`src/rtl/fetch_stage.sv`:
```
// Instruction-fetch stage with IF/ID pipeline register for the 16-bit pipelined CPU.
// Holds the PC, applies control-unit redirects/flushes, and freezes on the halt opcode.
module fetch_stage #(
    parameter int unsigned     PC_W     = 16,
    parameter logic [PC_W-1:0] RESET_PC = '0
) (
    input  logic            clk,
    input  logic            rst_n,
    input  logic            stall,
    input  logic [1:0]      pc_src,
    input  logic            flush,
    input  logic [PC_W-1:0] branch_target,
    input  logic [PC_W-1:0] jump_target,
    output logic [PC_W-1:0] imem_addr,
    input  logic [15:0]     imem_data,
    output logic [15:0]     if_id_instr,
    output logic [PC_W-1:0] if_id_pc_plus2,
    output logic            if_id_valid,
    output logic            halted,
    output logic [15:0]     fetch_count
);

    typedef enum logic [1:0] {
        SRC_BRANCH = 2'b00,
        SRC_SEQ    = 2'b01,
        SRC_JUMP   = 2'b10,
        SRC_HOLD   = 2'b11
    } pc_src_e;

    localparam logic [PC_W-1:0] ALIGN_MASK = ~PC_W'(1);

    pc_src_e         src;
    logic [PC_W-1:0] pc_q, pc_d, pc_plus2;
    logic [15:0]     if_id_instr_q, if_id_instr_d;
    logic [PC_W-1:0] if_id_pc_plus2_q, if_id_pc_plus2_d;
    logic            if_id_valid_q, if_id_valid_d;
    logic            halted_q, halted_d;
    logic [15:0]     fetch_count_q, fetch_count_d;

    always_comb begin
        src              = pc_src_e'(pc_src);
        pc_plus2         = pc_q + PC_W'(2);
        pc_d             = pc_q;
        if_id_instr_d    = if_id_instr_q;
        if_id_pc_plus2_d = if_id_pc_plus2_q;
        if_id_valid_d    = if_id_valid_q;
        fetch_count_d    = fetch_count_q;
        // Only a real instruction can halt; bubbles carry opcode 0 but are ignored.
        halted_d         = halted_q | (if_id_valid_q & (if_id_instr_q[15:12] == 4'd0));

        if (!halted_q && !stall) begin
            unique case (src)
                SRC_JUMP:   pc_d = jump_target & ALIGN_MASK;
                SRC_BRANCH: pc_d = branch_target & ALIGN_MASK;
                SRC_SEQ:    pc_d = pc_plus2;
                SRC_HOLD:   pc_d = pc_q;
                default:    pc_d = pc_q;
            endcase

            if (flush || src == SRC_JUMP) begin
                if_id_instr_d    = '0;
                if_id_pc_plus2_d = '0;
                if_id_valid_d    = 1'b0;
            end else begin
                if_id_instr_d    = imem_data;
                if_id_pc_plus2_d = pc_plus2;
                if_id_valid_d    = 1'b1;
                if (fetch_count_q != '1) begin
                    fetch_count_d = fetch_count_q + 16'd1;
                end
            end
        end
    end

    always_ff @(posedge clk or negedge rst_n) begin
        if (!rst_n) begin
            pc_q             <= RESET_PC;
            if_id_instr_q    <= '0;
            if_id_pc_plus2_q <= '0;
            if_id_valid_q    <= 1'b0;
            halted_q         <= 1'b0;
            fetch_count_q    <= '0;
        end else begin
            pc_q             <= pc_d;
            if_id_instr_q    <= if_id_instr_d;
            if_id_pc_plus2_q <= if_id_pc_plus2_d;
            if_id_valid_q    <= if_id_valid_d;
            halted_q         <= halted_d;
            fetch_count_q    <= fetch_count_d;
        end
    end

    assign imem_addr      = pc_q;
    assign if_id_instr    = if_id_instr_q;
    assign if_id_pc_plus2 = if_id_pc_plus2_q;
    assign if_id_valid    = if_id_valid_q;
    assign halted         = halted_q;
    assign fetch_count    = fetch_count_q;

endmodule

```
`config.mk`:
```
export PLATFORM = ihp-sg13g2
export DESIGN_NAME = fetch_stage
export DESIGN_NICKNAME = d
export VERILOG_FILES = /design/src/rtl/fetch_stage.sv
export SDC_FILE = /design/constraint.sdc
export NUM_CORES = 1
export LEC_CHECK = 0
export BUFFER_PORTS_ARGS = -buffer_cell sg13g2_buf_2
export CAP_MARGIN = 10
export CORE_MARGIN = 24
export CORE_UTILIZATION = 52
export DETAILED_ROUTE_END_ITERATION = 8
export PLACE_DENSITY = 0.79
export SETUP_SLACK_MARGIN = 0.2
export SLEW_MARGIN = 10
export SYNTH_ARGS = -nofsm -noshare
export SYNTH_HDL_FRONTEND = slang
export SYNTH_SLANG_ARGS = --single-unit
```
`constraint.sdc`:
```
create_clock -name clk -period 1.85 [get_ports clk]
set_input_delay 0.185 -clock clk [delete_from_list [all_inputs] [get_ports clk]]
set_output_delay 0.185 -clock clk [all_outputs]
set_load 0.01 [all_outputs]
```
# Word level (Yosys, flattened, before mapping)
# Index checks and enable logic that the tools add are counted.
[op_classes]
addsub = 2
bitwise = 4
reduce_logical = 8
n_eq_ne = 4
n_mux = 4
[ops]
columns = ["op", "count"]
rows = [
  ["16-bit one-hot mux with 3 select lines", 1],
  ["16-bit 2-to-1 mux", 2],
  ["16-bit by 1-bit adder with 16-bit output (second input constant)", 1],
  ["16-bit by 2-bit adder with 16-bit output (second input constant)", 1],
  ["16-bit inequality test (second input constant)", 1],
  ["2-bit == test (second input constant)", 2],
  ["4-bit logical NOT", 1],
  ["3-bit AND reduction", 1],
  ["2-bit by 1-bit == test with 1-bit output (second input constant)", 1],
  ["1-bit logical NOT", 2],
  ["2-bit logical NOT", 1],
  ["1-bit inverter", 2],
  ["2-bit AND reduction", 1],
  ["1-bit AND", 1],
  ["1-bit logical AND", 1],
  ["1-bit logical OR", 1],
  ["1-bit 2-to-1 mux", 1],
  ["1-bit bitwise OR", 1],
]
[word_totals]
in_bits = 54
elab_cells = 28
out_inout_bits = 66
register_bits = 66

# Longest topological paths before layout
# Gate-level depths: netlist of the first run.
[depth]
depth_word = 4
mapped_depth = 6

# Worst setup path after synthesis of the first run
# No wires, ideal clock.
[synth_timing]
path_type = "register to register"
start = "reg halted_q, in the netlist halted"
end = "reg fetch_count_q[14], in the netlist fetch_count[14]"
setup_slack_ns = 0.748
required_time_ns = 1.728
synth_period_minus_slack_ns = 1.102
setup_ns = 0.122
stages_incl_launch_ff = 6
t_arrival_ns = 0.980
path_cell_list = "dfrbpq_1 -> or3_2 -> or2_1 -> buf_4 -> nor4_2 -> mux2_1"
[synth_via]
elab_chain_len = 3
[synth_rtl]
columns = ["item", "line", "source"]
rows = [
  ["start, declared", "37", "logic halted_q, halted_d;"],
  ["start signal, assigned", "88", "halted_q <= halted_d;"],
  ["1-bit logical NOT", "51", "if (!halted_q && !stall) begin"],
  ["1-bit logical AND", "51", ""],
  ["3-bit AND reduction (no source line)", "n/a", ""],
  ["end signal, assigned", "89", "fetch_count_q <= fetch_count_d;"],
  ["end, declared", "38", "logic [15:0] fetch_count_q, fetch_count_d;"],
]
# Every way passes these cells.
# A chain may end at the register's enable or synchronous reset.

# Final worst setup path of the first run
[layout_timing]
start = "reg halted_q, in the netlist halted"
end = "reg fetch_count_q[2], in the netlist fetch_count[2]"
# The elaborated chain is that of the path after synthesis.

==> summary.txt, run 1 <==
Clocking
  – CTS tree: done
  – Clk buf depth: 2
  – Total CTS buffers: 17
  – Clock Tree Root: buf_4
  – H-tree depth: 4
  – Clk sinks: 64
  – Clk pin slew, worst setup/hold paths: roughly 30 ps
  – Clk Latency, worst-skew pair: 330 ps

Worst setup path
  – CP peak stage delay: 250 ps
  – R2R Path End: fetch_count[2]
  – Crit-path slowest cell: or3_2
  – Cell family contributing the most delay on the critical path: simple AND/OR/NAND/NOR gates
  – R2R depth: 6
  – Worst EP arrival: 1550 ps
  – R2R setup slack: roughly 520 ps
  – Critical Path RT: 2060 ps
  – Startpoint type of the worst setup path: flop
  – Critical Path Fanout Max: 7
  – CP most frequent cell: buf_1
  – Setup Crit Path Kind: flop to flop
  – Critical path cell sequence: or3_2 > or2_1 > buf_1 > buf_1 > nor2_1 > a21oi_1
  – Worst Setup End Kind: flop
  – Buf/Inv on CP: 2
  – Reg-to-Reg Start: halted

Power and ir drop
  – Gate power share: between 10% and 20%
  – Overall Power: between 4000 and 5000 uW
  – Sequential Power Share: 58.8%
  – IR Drop Worst-Case VDD: 6.927 mV
  – Pint: 3408 uW
  – PD cells: 567.6 nW/um^2
  – Clk pwr share: 23.4%
  – Static leakage: ~0.28 uW
  – Psw: around 950 uW
  – Sw Share: a little over a fifth

Synth
  – Synthesized area: 6140 um^2
  – Mapped Cells: approximately 370
  – Mean Syn Cell Area: about 17 um^2
  – Distinct cells, synth: 32
  – Yosys reg bits: 64
  – Sequential area share after synthesis: about half
  – Synth Warn #: 1

Floorplanning
  – Cell Rows: 28
  – Die Ht: between 150 and 200 um
  – Well Taps: 0
  – Die area: between 20,000 and 25,000 um^2
  – Core area: approximately 11,000 um^2
  – Starting density of the core: a little over half
  – # IOs: 120
  – Die W: between 150 and 200 um

Finish
  – Post-route cell area: around 7700 um^2
  – # nets final: around 570
  – Layout cell share with drive strength beyond 1: a little over a quarter
  – Fill count: 590
  – Number of diodes: 0
  – Layout Cells excl Fill: approximately 500
  – Synth-to-layout area growth: 25.03%

Timing
  – RSZ-0062 raised after global routing: false
  – Max Slew Vio Count: 0
  – Minimum clock period: approximately 1300 ps
  – Tcrit/Tclk final: between 70% and 80%
  – Max-fanout violation count: 1
  – Worst Skew: a little under 4 ps
  – Achievable clock frequency: 749.2 MHz
  – Final hold violation count: 0
  – Setup violations, final: 0
  – Final TNS setup: 0 ps
  – Slew HR: between 80 and 90%
  – Worst Tran Pin Value: 302.0 ps

Worst hold path
  – Hold Crit Class: primary input to flop
  – Hold Path Sink: if_id_instr[8]
  – Worst hold start: imem_data[8]
  – Hold Path Depth: 3

Detailed routing
  – Post-DRT Antenna Nets: 0
  – Routed wire per std cell: between 20 and 30 um
  – Metal3 wire length: ~6.5 mm
  – Iteration-0 DRC Markers: approximately 200
  – Routed Metal2 length: slightly above 8 mm
  – Drt total wl: ~15 mm
  – Routed wl Metal4: 423 um
  – Vias per std cell: between 6 and 7
  – Total iterations of the first detailed-routing run: 4
  – Post-route DRC: 0
  – Via count: approximately 3,200

Flow run
  – Max-Cap Viols: 0

Global routing
  – First-pass GRT wire length: ~23 mm
  – Vias in the first global route: approximately 3,300
  – Antenna violations before repair: 0
  – Largest net degree at the start of global routing: 17
  – Grt total ovfl: 0
  – GRT Util Overall: between 8 and 9%

Outcome
  – Failing checks: fanout limit
  – Status: finished with violations

Placement
  – Placed instance area: a little over 7000 um^2
  – GPL Wtd Cong: approximately 0.53
  – Port Buffers: between 100 and 150
  – # placed instances: slightly below 500
  – Detailed placement HPWL: between 10 and 15 mm
[registers in the layout, summed over array words and instances (netlist names)]
register        cells
halted              1
imem_addr          15
if_id_valid         1
if_id_pc_plus2     15
if_id_instr        16
fetch_count        16
[stage by stage]
step	util, %	worst slack (ps)	hold slack (ps)
detailed placement	63.31	472.8	277.6
floorplan	-	748.2	282.0
finish	66.86	515.2	35.00
global route	66.86	405.0	6.984
CTS	66.72	534.5	18.56
global placement	63.31	486.7	272.5
[cells in the mapped netlist]
master / instances / share of area (%)
nor2_2: 2 / 0.35
nor4_1: 8 / 1.4
nor2b_2: 1 / 0.21
a21o_1: 11 / 2.3
nor3_2: 1 / 0.27
nand2b_1: 7 / 1.0
nor4_2: 4 / 1.4
buf_2: 9 / 1.3
nand2_1: 29 / 3.4
nor2_1: 15 / 1.8
inv_1: 36 / 3.2
a21oi_1: 9 / 1.3
nand4_1: 13 / 2.3
a221oi_1: 10 / 2.4
and3_1: 4 / 0.83
nor2b_1: 3 / 0.44
nor3_1: 5 / 0.74
and2_1: 6 / 0.89
nand3_1: 11 / 1.6
buf_4: 1 / 0.24
tielo: 1 / 0.12
xnor2_1: 12 / 2.8
a22oi_1: 33 / 5.8
mux2_1: 7 / 2.1
dfrbpq_1: 64 / 51
xor2_1: 6 / 1.4
o21ai_1: 22 / 3.3
and4_1: 6 / 1.4
nand3b_1: 4 / 0.83
or3_2: 1 / 0.24
or2_1: 13 / 1.9
buf_1: 13 / 1.5
[worst register-to-register path, stage delays in order (launching register included)]
cell      delay, ps
dfrbpq_1        240
or3_2           250
or2_1           210
buf_1           180
buf_1           190
nor2_1           90
a21oi_1          60
[per-layer routing]
layer | part of all wire (%) | vias to the layer above | GRT usage [%]
Metal2 | 54 | 1480 | 21.09
Metal5 | 0.027 | - | 0
Metal3 | 43 | 77 | 12.92
Metal4 | 2.8 | 2 | 0.2623
Metal1 | - | 1647 | -
[cell type report]
type	count	area, um^2	share of cell area, %
inverters	36	196.0	2.553
clock buffers	17	391.9	5.105
tie cells	2	14.52	0.1891
flip-flops and latches	64	3135	40.84
repair buffers	153	1328	17.30
multi-input cells	243	2611	34.01
[power by group through the flow]
| stage | clock network (uW) | logic, uW | registers (uW) |
|---|---|---|---|
| floorplan | 0 | 279 | 2620 |
| global placement | 0 | 774 | 2560 |
| detailed placement | 0 | 795 | 2580 |
| CTS | 1040 | 798 | 2560 |
| global route | 1100 | 866 | 2600 |
| finish | 1020 | 778 | 2560 |
[timing repair]
| item | CTS | global route |
|---|---|---|
| setup buffers | 0 | 0 |
| hold buffers | 0 | 1 |
| hold endpoints to repair | 0 | 1 |
| gates resized for setup | 0 | 0 |
[how the worst max path moves through the flow]
| stage | end | cells after the start | start | slack (ps) |
|---|---|---|---|---|
| after global routing | fetch_count[2] | 6 | halted | 410 |
| after floorplan | fetch_count[14] | 5 | halted | 750 |
| after CTS | fetch_count[2] | 6 | halted | 530 |
| final | fetch_count[2] | 6 | halted | 520 |
| after detailed placement | fetch_count[2] | 7 | pc_src[1] | 470 |
| after global placement | fetch_count[2] | 7 | pc_src[1] | 490 |
[cells by family after synthesis]
logic type	share of synthesized area, %
other	0.1182
DFF	51.07
muxes	2.069
AOI/OAI and AO/OA	15.05
buffers and inverters	6.296
and+or+nand+nor	21.13
xor gates and xnor gates	4.256
[cells in the final DEF, fill, tap and decap left out, types with 7 or more instances in the layout]
cell / count
a21o_1: 11
a21oi_1: 9
a221oi_1: 10
a22oi_1: 33
buf_1: 37
buf_2: 115
buf_8: 16
dfrbpq_1: 64
inv_1: 36
mux2_1: 7
nand2_1: 29
nand2b_1: 7
nand3_1: 11
nand4_1: 13
nor2_1: 15
nor4_1: 8
o21ai_1: 22
or2_1: 13
xnor2_1: 12
No activity file was read; power rests on OpenSTA's default activity.
==> run 2: changes to the inputs <==
--- a/config.mk
+++ b/config.mk
@@ -8,9 +8,9 @@
 export BUFFER_PORTS_ARGS = -buffer_cell sg13g2_buf_2
 export CAP_MARGIN = 10
 export CORE_MARGIN = 24
-export CORE_UTILIZATION = 52
+export CORE_UTILIZATION = 47
 export DETAILED_ROUTE_END_ITERATION = 8
-export PLACE_DENSITY = 0.79
+export PLACE_DENSITY = 0.75
 export SETUP_SLACK_MARGIN = 0.2
 export SLEW_MARGIN = 10
 export SYNTH_ARGS = -nofsm -noshare
==> constraint.sdc (replaced) <==
create_clock -name clk -period 1.2 [get_ports clk]
set_input_delay 0.12 -clock clk [delete_from_list [all_inputs] [get_ports clk]]
set_output_delay 0.12 -clock clk [all_outputs]
set_load 0.01 [all_outputs]
==> run 2 against run 1 <==
Compared with the run above: the flow still finishes with violations (fanout limit); critical path depth unchanged; final cell count increased by 20%; sequential share of layout area decreased by 5.8 points; power increased by 64%; sequential cell count unchanged; core utilization increased by 5.5 points.
==> summary.txt, run 2 (synthesis gave the netlist of run 1 again) <==
Outcome
  – Status: finished with violations (unchanged)
  – Failing checks: fanout limit (unchanged)

Detailed routing
  – Post-route DRC: 0 (unchanged)
  – Vias per std cell: 6.053 (was 6.225)
  – Total iterations of the first detailed-routing run: 4 (unchanged)
  – Post-DRT Antenna Nets: 0 (unchanged)
  – Iteration-0 DRC Markers: 294 (was 204)
  – Drt total wl: 17.57 mm (was 15.01 mm)
  – Routed wire per std cell: 28.47 um (was 29.15 um)
  – Via count: 3,735 (was 3,206)

Finish
  – # nets final: 658 (was 571)
  – Commonest non-fill, non-tap cell in the layout: buf_2 (unchanged)
  – Synth-to-layout area growth: 47.55% (was 25.03%)
  – Number of diodes: 0 (unchanged)
  – Register Area: 3172 um^2 (was 3135 um^2)
  – Fill count: 552 (was 590)
  – Most frequent cells in the layout: buf_2, buf_1, dfrbpq_1 (was buf_2, dfrbpq_1, buf_1)
  – Layout cell share with drive strength beyond 1: 35.82% (was 27.38%)
  – Multi-input logic area: 2713 um^2 (was 2611 um^2)

Global routing
  – GR Layer Usage Metal2: 22.85% (was 21.09%)
  – Vias in the first global route: 3,598 (was 3,278)
  – Global-route Metal3 utilization: 12.64% (was 12.92%)
  – GRT Util Overall: 8.577% (was 8.329%)
  – Antenna violations before repair: 0 (unchanged)
  – GR Util Metal4: 0% (was 0.2623%)
  – Grt total ovfl: 0 (unchanged)
  – Largest net degree at the start of global routing: 17 (unchanged)
  – First-pass GRT wire length: 25.26 mm (was 22.67 mm)
  – GR peak layer: Metal2 (unchanged)

Timing
  – Slew HR: 89.20% (was 87.95%)
  – Setup violations, final: 0 (unchanged)
  – Worst Tran Pin Value: 270.8 ps (was 302.0 ps)
  – Achievable clock frequency: 897.2 MHz (was 749.2 MHz)
  – Final TNS setup: 0 ps (unchanged)
  – Minimum clock period: 1115 ps (was 1335 ps)
  – RSZ-0062 raised after global routing: true (was false)
  – Final hold violation count: 0 (unchanged)
  – Max Slew Vio Count: 0 (unchanged)
  – WHS: 44.73 ps (was 35.00 ps)
  – Max-fanout violation count: 1 (unchanged)
  – Tcrit/Tclk final: 92.88% (was 72.15%)
  – Worst Skew: 2.446 ps (was 3.950 ps)

Worst setup path
  – Critical Path RT: 1410 ps (was 2060 ps)
  – Reg-to-Reg Start: halted (unchanged)
  – Setup Crit Path Kind: flop to flop (unchanged)
  – Critical path cell sequence: or3_2 > buf_2 > nor3_2 > buf_2 > and4_1 > mux2_1 (was or3_2 > or2_1 > buf_1 > buf_1 > nor2_1 > a21oi_1)
  – R2R Path End: fetch_count[7] (was fetch_count[2])
  – Critical Path Fanout Max: 3 (was 7)
  – Worst Setup End Kind: flop (unchanged)
  – Worst EP arrival: 1330 ps (was 1550 ps)
  – Cell family contributing the most delay on the critical path: simple AND/OR/NAND/NOR gates (unchanged)
  – R2R depth: 6 (unchanged)
  – CP peak stage delay: 190 ps (was 250 ps)
  – Crit-path slowest cell: dfrbpq_2 (was or3_2)
  – Buf/Inv on CP: 2 (unchanged)
  – Startpoint type of the worst setup path: flop (unchanged)
  – CP most frequent cell: buf_2 (was buf_1)
  – R2R setup slack: 90 ps (was 520 ps)

Worst hold path
  – Hold Path Sink: imem_addr[6] (was if_id_instr[8])
  – Hold Crit Class: primary input to flop (unchanged)
  – Hold Path Depth: 3 (unchanged)
  – Worst hold start: branch_target[6] (was imem_data[8])

Power and ir drop
  – PD cells: 790.6 nW/um^2 (was 567.6 nW/um^2)
  – IR Drop Worst-Case VDD: 9.340 mV (was 6.927 mV)
  – Overall Power: 7163 uW (was 4357 uW)
  – Static leakage: 0.2941 uW (was 0.2810 uW)

Floorplanning
  – # IOs: 120 (unchanged)
  – Starting density of the core: 49.03% (was 53.48%)
  – Die area: 26,340 um^2 (was 24,540 um^2)
  – Die W: 162.3 um (was 156.7 um)
  – Die Ht: 162.3 um (was 156.7 um)
  – Cell Rows: 29 (was 28)
  – Core area: 12,520 um^2 (was 11,480 um^2)
  – Well Taps: 0 (unchanged)

Clocking
  – Total CTS buffers: 17 (unchanged)
  – H-tree depth: 4 (unchanged)
  – Clk buf depth: 2 (unchanged)
  – Clock Tree Root: buf_4 (unchanged)
  – CTS tree: done (unchanged)
  – Clk pin slew, worst setup/hold paths: 30 ps (about the same)
  – Clk Latency, worst-skew pair: 330 ps (about the same)
  – Clk sinks: 64 (unchanged)

Placement
  – GPL Wtd Cong: 0.5607 (was 0.5325)
  – Detailed placement HPWL: 12.62 mm (was 12.02 mm)
  – Port Buffers: 115 (unchanged)

Flow run
  – Max-Cap Viols: 0 (unchanged)
-- run 2: changes by cell type in the layout (fill, tap and decap cells not counted), moves of 4 or more --
| cell | before | now |
|---|---|---|
| dlygate4sd3_1 | 1 | 16 |
| dfrbpq_2 | 0 | 20 |
| and4_1 | 6 | 2 |
| buf_1 | 37 | 83 |
| dfrbpq_1 | 64 | 44 |
| and4_2 | 0 | 4 |
| nor4_1 | 8 | 3 |
| nor4_2 | 4 | 9 |
| buf_2 | 115 | 136 |
| buf_8 | 16 | 33 |
-- run 2: layout make-up --
type                       instances  share of cell area [%]
sequential                        64                   35.01
multi-input combinational        243                   29.94
timing repair buffer             240                   27.20
clock buffer                      32                   5.528
inverter                          36                   2.163
tie                                2                  0.1602
-- run 2: worst max-delay path by stage --
| stage | start | endpoint | slack [ps] | cells after the start |
|---|---|---|---|---|
| 2_1_floorplan | fetch_count[6] | fetch_count[14] | 150 | 4 |
| 3_3_place_gp | stall | if_id_pc_plus2[7] | 50 | 6 |
| 3_5_place_dp | pc_src[1] | if_id_pc_plus2[7] | 8 | 6 |
| 4_1_cts | halted | fetch_count[14] | 120 | 4 |
| 5_1_grt | halted | fetch_count[7] | 40 | 6 |
| 6_report | halted | fetch_count[7] | 90 | 6 |
-- run 2: power breakdown --
group,switching (uW),internal [uW]
Sequential,252,3690
Combinational,729,713
Clock,637,1140
-- run 2: layer usage --
layer	vias to the layer above	routed length [um]
Metal1	1836	-
Metal2	1732	9523
Metal3	167	7116
Metal4	0	929
Metal5	-	0
-- run 2: tightest hold or removal path: stages --
cell and delay, ps:
buf_2 60, o21ai_1 90, a221oi_1 70
-- run 2: what timing repair did --
action / in CTS / in global routing
endpoints found under the hold margin: 16 / 0
setup buffers: 33 / 20
hold buffers: 16 / 0
pin swaps: 24 / 34
resized for setup: 41 / 38
setup endpoints to repair: 58 / 63
-- run 2: per-stage QoR --
stage          util (%)  setup WS [ps]  instances  cell area (um^2)
3_3_place_gp      59.58          51.04        516              7461
2_1_floorplan         -          150.6        368              6185
3_5_place_dp      59.58          7.739        516              7461
6_report          72.34          85.48        617              9059
4_1_cts           69.12          123.4        597              8657
5_1_grt           72.34          38.58        617              9059
==> run 3: changes to the inputs <==
--- a/config.mk
+++ b/config.mk
@@ -8,9 +8,10 @@
 export BUFFER_PORTS_ARGS = -buffer_cell sg13g2_buf_2
 export CAP_MARGIN = 10
 export CORE_MARGIN = 24
-export CORE_UTILIZATION = 47
+export CORE_UTILIZATION = 48
+export CTS_BUF_LIST = sg13g2_buf_4
 export DETAILED_ROUTE_END_ITERATION = 8
-export PLACE_DENSITY = 0.75
+export PLACE_DENSITY = 0.76
 export SETUP_SLACK_MARGIN = 0.2
 export SLEW_MARGIN = 10
 export SYNTH_ARGS = -nofsm -noshare
==> run 3 against run 2 <==
Compared with the run above: the run still ends with fanout limit unresolved; wire length is 4.7% lower; combinational power about the same; setup slack better by 18 ps; critical path type unchanged; critical endpoint is now fetch_count[11]; largest power group unchanged.
==> summary.txt, run 3 (synthesis gave the netlist of run 1 again) <==
Finish
  – # nets final: 648 (was 658)
  – Commonest non-fill, non-tap cell in the layout: buf_2 (unchanged)
  – Layout cell share with drive strength beyond 1: 37.46% (was 35.82%)
  – Most frequent cells in the layout: buf_2, buf_1, inv_1 (was buf_2, buf_1, dfrbpq_1)
  – Fin util: 69.90% (was 72.34%)
  – Synth-to-layout area growth: 40.78% (was 47.55%)
  – Number of diodes: 0 (unchanged)

Global routing
  – GR Util Metal4: 0.3127% (was 0%)
  – Vias in the first global route: 3,554 (was 3,598)
  – Antenna violations before repair: 0 (unchanged)
  – GRT Util Overall: 8.337% (was 8.577%)
  – Grt total ovfl: 0 (unchanged)
  – GR Layer Usage Metal2: 21.12% (was 22.85%)
  – Largest net degree at the start of global routing: 17 (unchanged)
  – Global-route Metal3 utilization: 12.88% (was 12.64%)
  – GR peak layer: Metal2 (unchanged)
  – First-pass GRT wire length: 24.25 mm (was 25.26 mm)

Clocking
  – Total CTS buffers: 17 (unchanged)
  – Clk pin slew, worst setup/hold paths: 40 ps (was 30 ps)
  – Clk sinks: 64 (unchanged)
  – Clock Tree Root: buf_4 (unchanged)
  – Clk buf depth: 2 (unchanged)
  – Clk Latency, worst-skew pair: 290 ps (was 330 ps)
  – CTS tree: done (unchanged)
  – H-tree depth: 4 (unchanged)

Flow run
  – Max-Cap Viols: 0 (unchanged)

Floorplanning
  – Die area: 25,950 um^2 (was 26,340 um^2)
  – Well Taps: 0 (unchanged)
  – Starting density of the core: 49.66% (was 49.03%)
  – Core area: 12,370 um^2 (was 12,520 um^2)
  – Die W: 161.1 um (was 162.3 um)
  – # IOs: 120 (unchanged)
  – Cell Rows: 29 (unchanged)
  – Die Ht: 161.1 um (was 162.3 um)

Worst setup path
  – R2R Path End: fetch_count[11] (was fetch_count[7])
  – Worst EP arrival: 1260 ps (was 1330 ps)
  – Worst Setup End Kind: flop (unchanged)
  – R2R depth: 5 (was 6)
  – Critical Path Fanout Max: 6 (was 3)
  – Reg-to-Reg Start: halted (unchanged)
  – Startpoint type of the worst setup path: flop (unchanged)
  – Setup Crit Path Kind: flop to flop (unchanged)
  – R2R setup slack: 100 ps (was 90 ps)
  – Critical Path RT: 1360 ps (was 1410 ps)

Timing
  – Max Slew Vio Count: 0 (unchanged)
  – Tcrit/Tclk final: 91.37% (was 92.88%)
  – Slew HR: 90.38% (was 89.20%)
  – Setup violations, final: 0 (unchanged)
  – Minimum clock period: 1096 ps (was 1115 ps)
  – RSZ-0062 raised after global routing: true (unchanged)
  – Worst Skew: 7.241 ps (was 2.446 ps)
  – Max-fanout violation count: 1 (unchanged)
  – Achievable clock frequency: 912.0 MHz (was 897.2 MHz)
  – Final TNS setup: 0 ps (unchanged)
  – Worst Tran Pin Value: 241.3 ps (was 270.8 ps)
  – WHS: 15.20 ps (was 44.73 ps)
  – Final hold violation count: 0 (unchanged)

Detailed routing
  – Post-DRT Antenna Nets: 0 (unchanged)
  – Via count: 3,612 (was 3,735)
  – Post-route DRC: 0 (unchanged)
  – Drt total wl: 16.74 mm (was 17.57 mm)
  – Iteration-0 DRC Markers: 283 (was 294)
  – Routed wire per std cell: 27.62 um (was 28.47 um)
  – Total iterations of the first detailed-routing run: 4 (unchanged)
  – Vias per std cell: 5.960 (was 6.053)

Placement
  – Port Buffers: 115 (unchanged)
  – Detailed placement HPWL: 12.28 mm (was 12.62 mm)
  – GPL Wtd Cong: 0.5539 (was 0.5607)

Power and ir drop
  – IR Drop Worst-Case VDD: 12.63 mV (was 9.340 mV)
  – Static leakage: 0.2941 uW (about the same)
  – Overall Power: 6460 uW (was 7163 uW)
  – PD cells: 747.4 nW/um^2 (was 790.6 nW/um^2)

Worst hold path
  – Hold Path Sink: if_id_instr[10] (was imem_addr[6])
  – Hold Crit Class: primary input to flop (unchanged)
  – Worst hold start: imem_data[10] (was branch_target[6])
  – Hold Path Depth: 3 (unchanged)

Outcome
  – Status: finished with violations (unchanged)
  – Failing checks: fanout limit (unchanged)
[run 3: cell types whose count changed in the layout (fill, tap and decap cells not counted), moves of 2 or more]
cell,before,now
buf_1,83,58
buf_4,3,25
dfrbpq_1,44,46
dfrbpq_2,20,18
buf_8,33,9
buf_2,136,146
dlygate4sd3_1,16,9
inv_1,36,50
[run 3: metal layers]
layer   wire, um  vias up
Metal2      8894     1667
Metal5         1        -
Metal1         -     1814
Metal3      7194      129
Metal4       648        2
[run 3: layout make-up]
type                            instances  area [um^2]
Timing Repair Buffer                  230         2221
Tie cell                                2        14.52
Fill cell                             573         3721
Multi-Input combinational cell        243         2722
Sequential cell                        64         3168
Inverter                               36        196.0
Clock inverter                         14        76.20
Clock buffer                           17        246.8
[run 3: report_power, final]
part	total, uW	switching (uW)	internal (uW)
clock network	1090	543	550
registers	3910	230	3680
logic	1460	736	720
total	6460	1510	4950
[run 3: worst max-delay path, cell delays in order (launching register included)]
cell	delay [ps]
dfrbpq_2	190
or3_2	200
or2_2	190
buf_1	90
nor4_2	160
xor2_1	150
[run 3: timing repair]
item | 4_1_cts | 5_1_grt
setup endpoints to repair | 55 | 61
setup buffers | 35 | 17
hold buffers | 6 | 3
gates resized for setup | 34 | 35
hold endpoints to repair | 6 | 3
pin swaps | 30 | 31
[run 3: stage by stage]
stage | std cells | worst slack [ps] | instance area, um^2
floorplan | 368 | 150.6 | 6185
detailed placement | 514 | 75.57 | 7463
finish | 606 | 103.6 | 8644
global route | 606 | 37.25 | 8644
global placement | 514 | 96.75 | 7463
CTS | 586 | 130.6 | 8292
[run 3: worst max-delay path by stage]
| stage | cells after the start | endpoint | start |
|---|---|---|---|
| after floorplan | 4 | fetch_count[14] | fetch_count[6] |
| after global placement | 5 | fetch_count[9] | stall |
| after detailed placement | 5 | fetch_count[9] | stall |
| after CTS | 4 | fetch_count[14] | halted |
| after global routing | 6 | fetch_count[12] | fetch_count[3] |
| final | 5 | fetch_count[11] | halted |
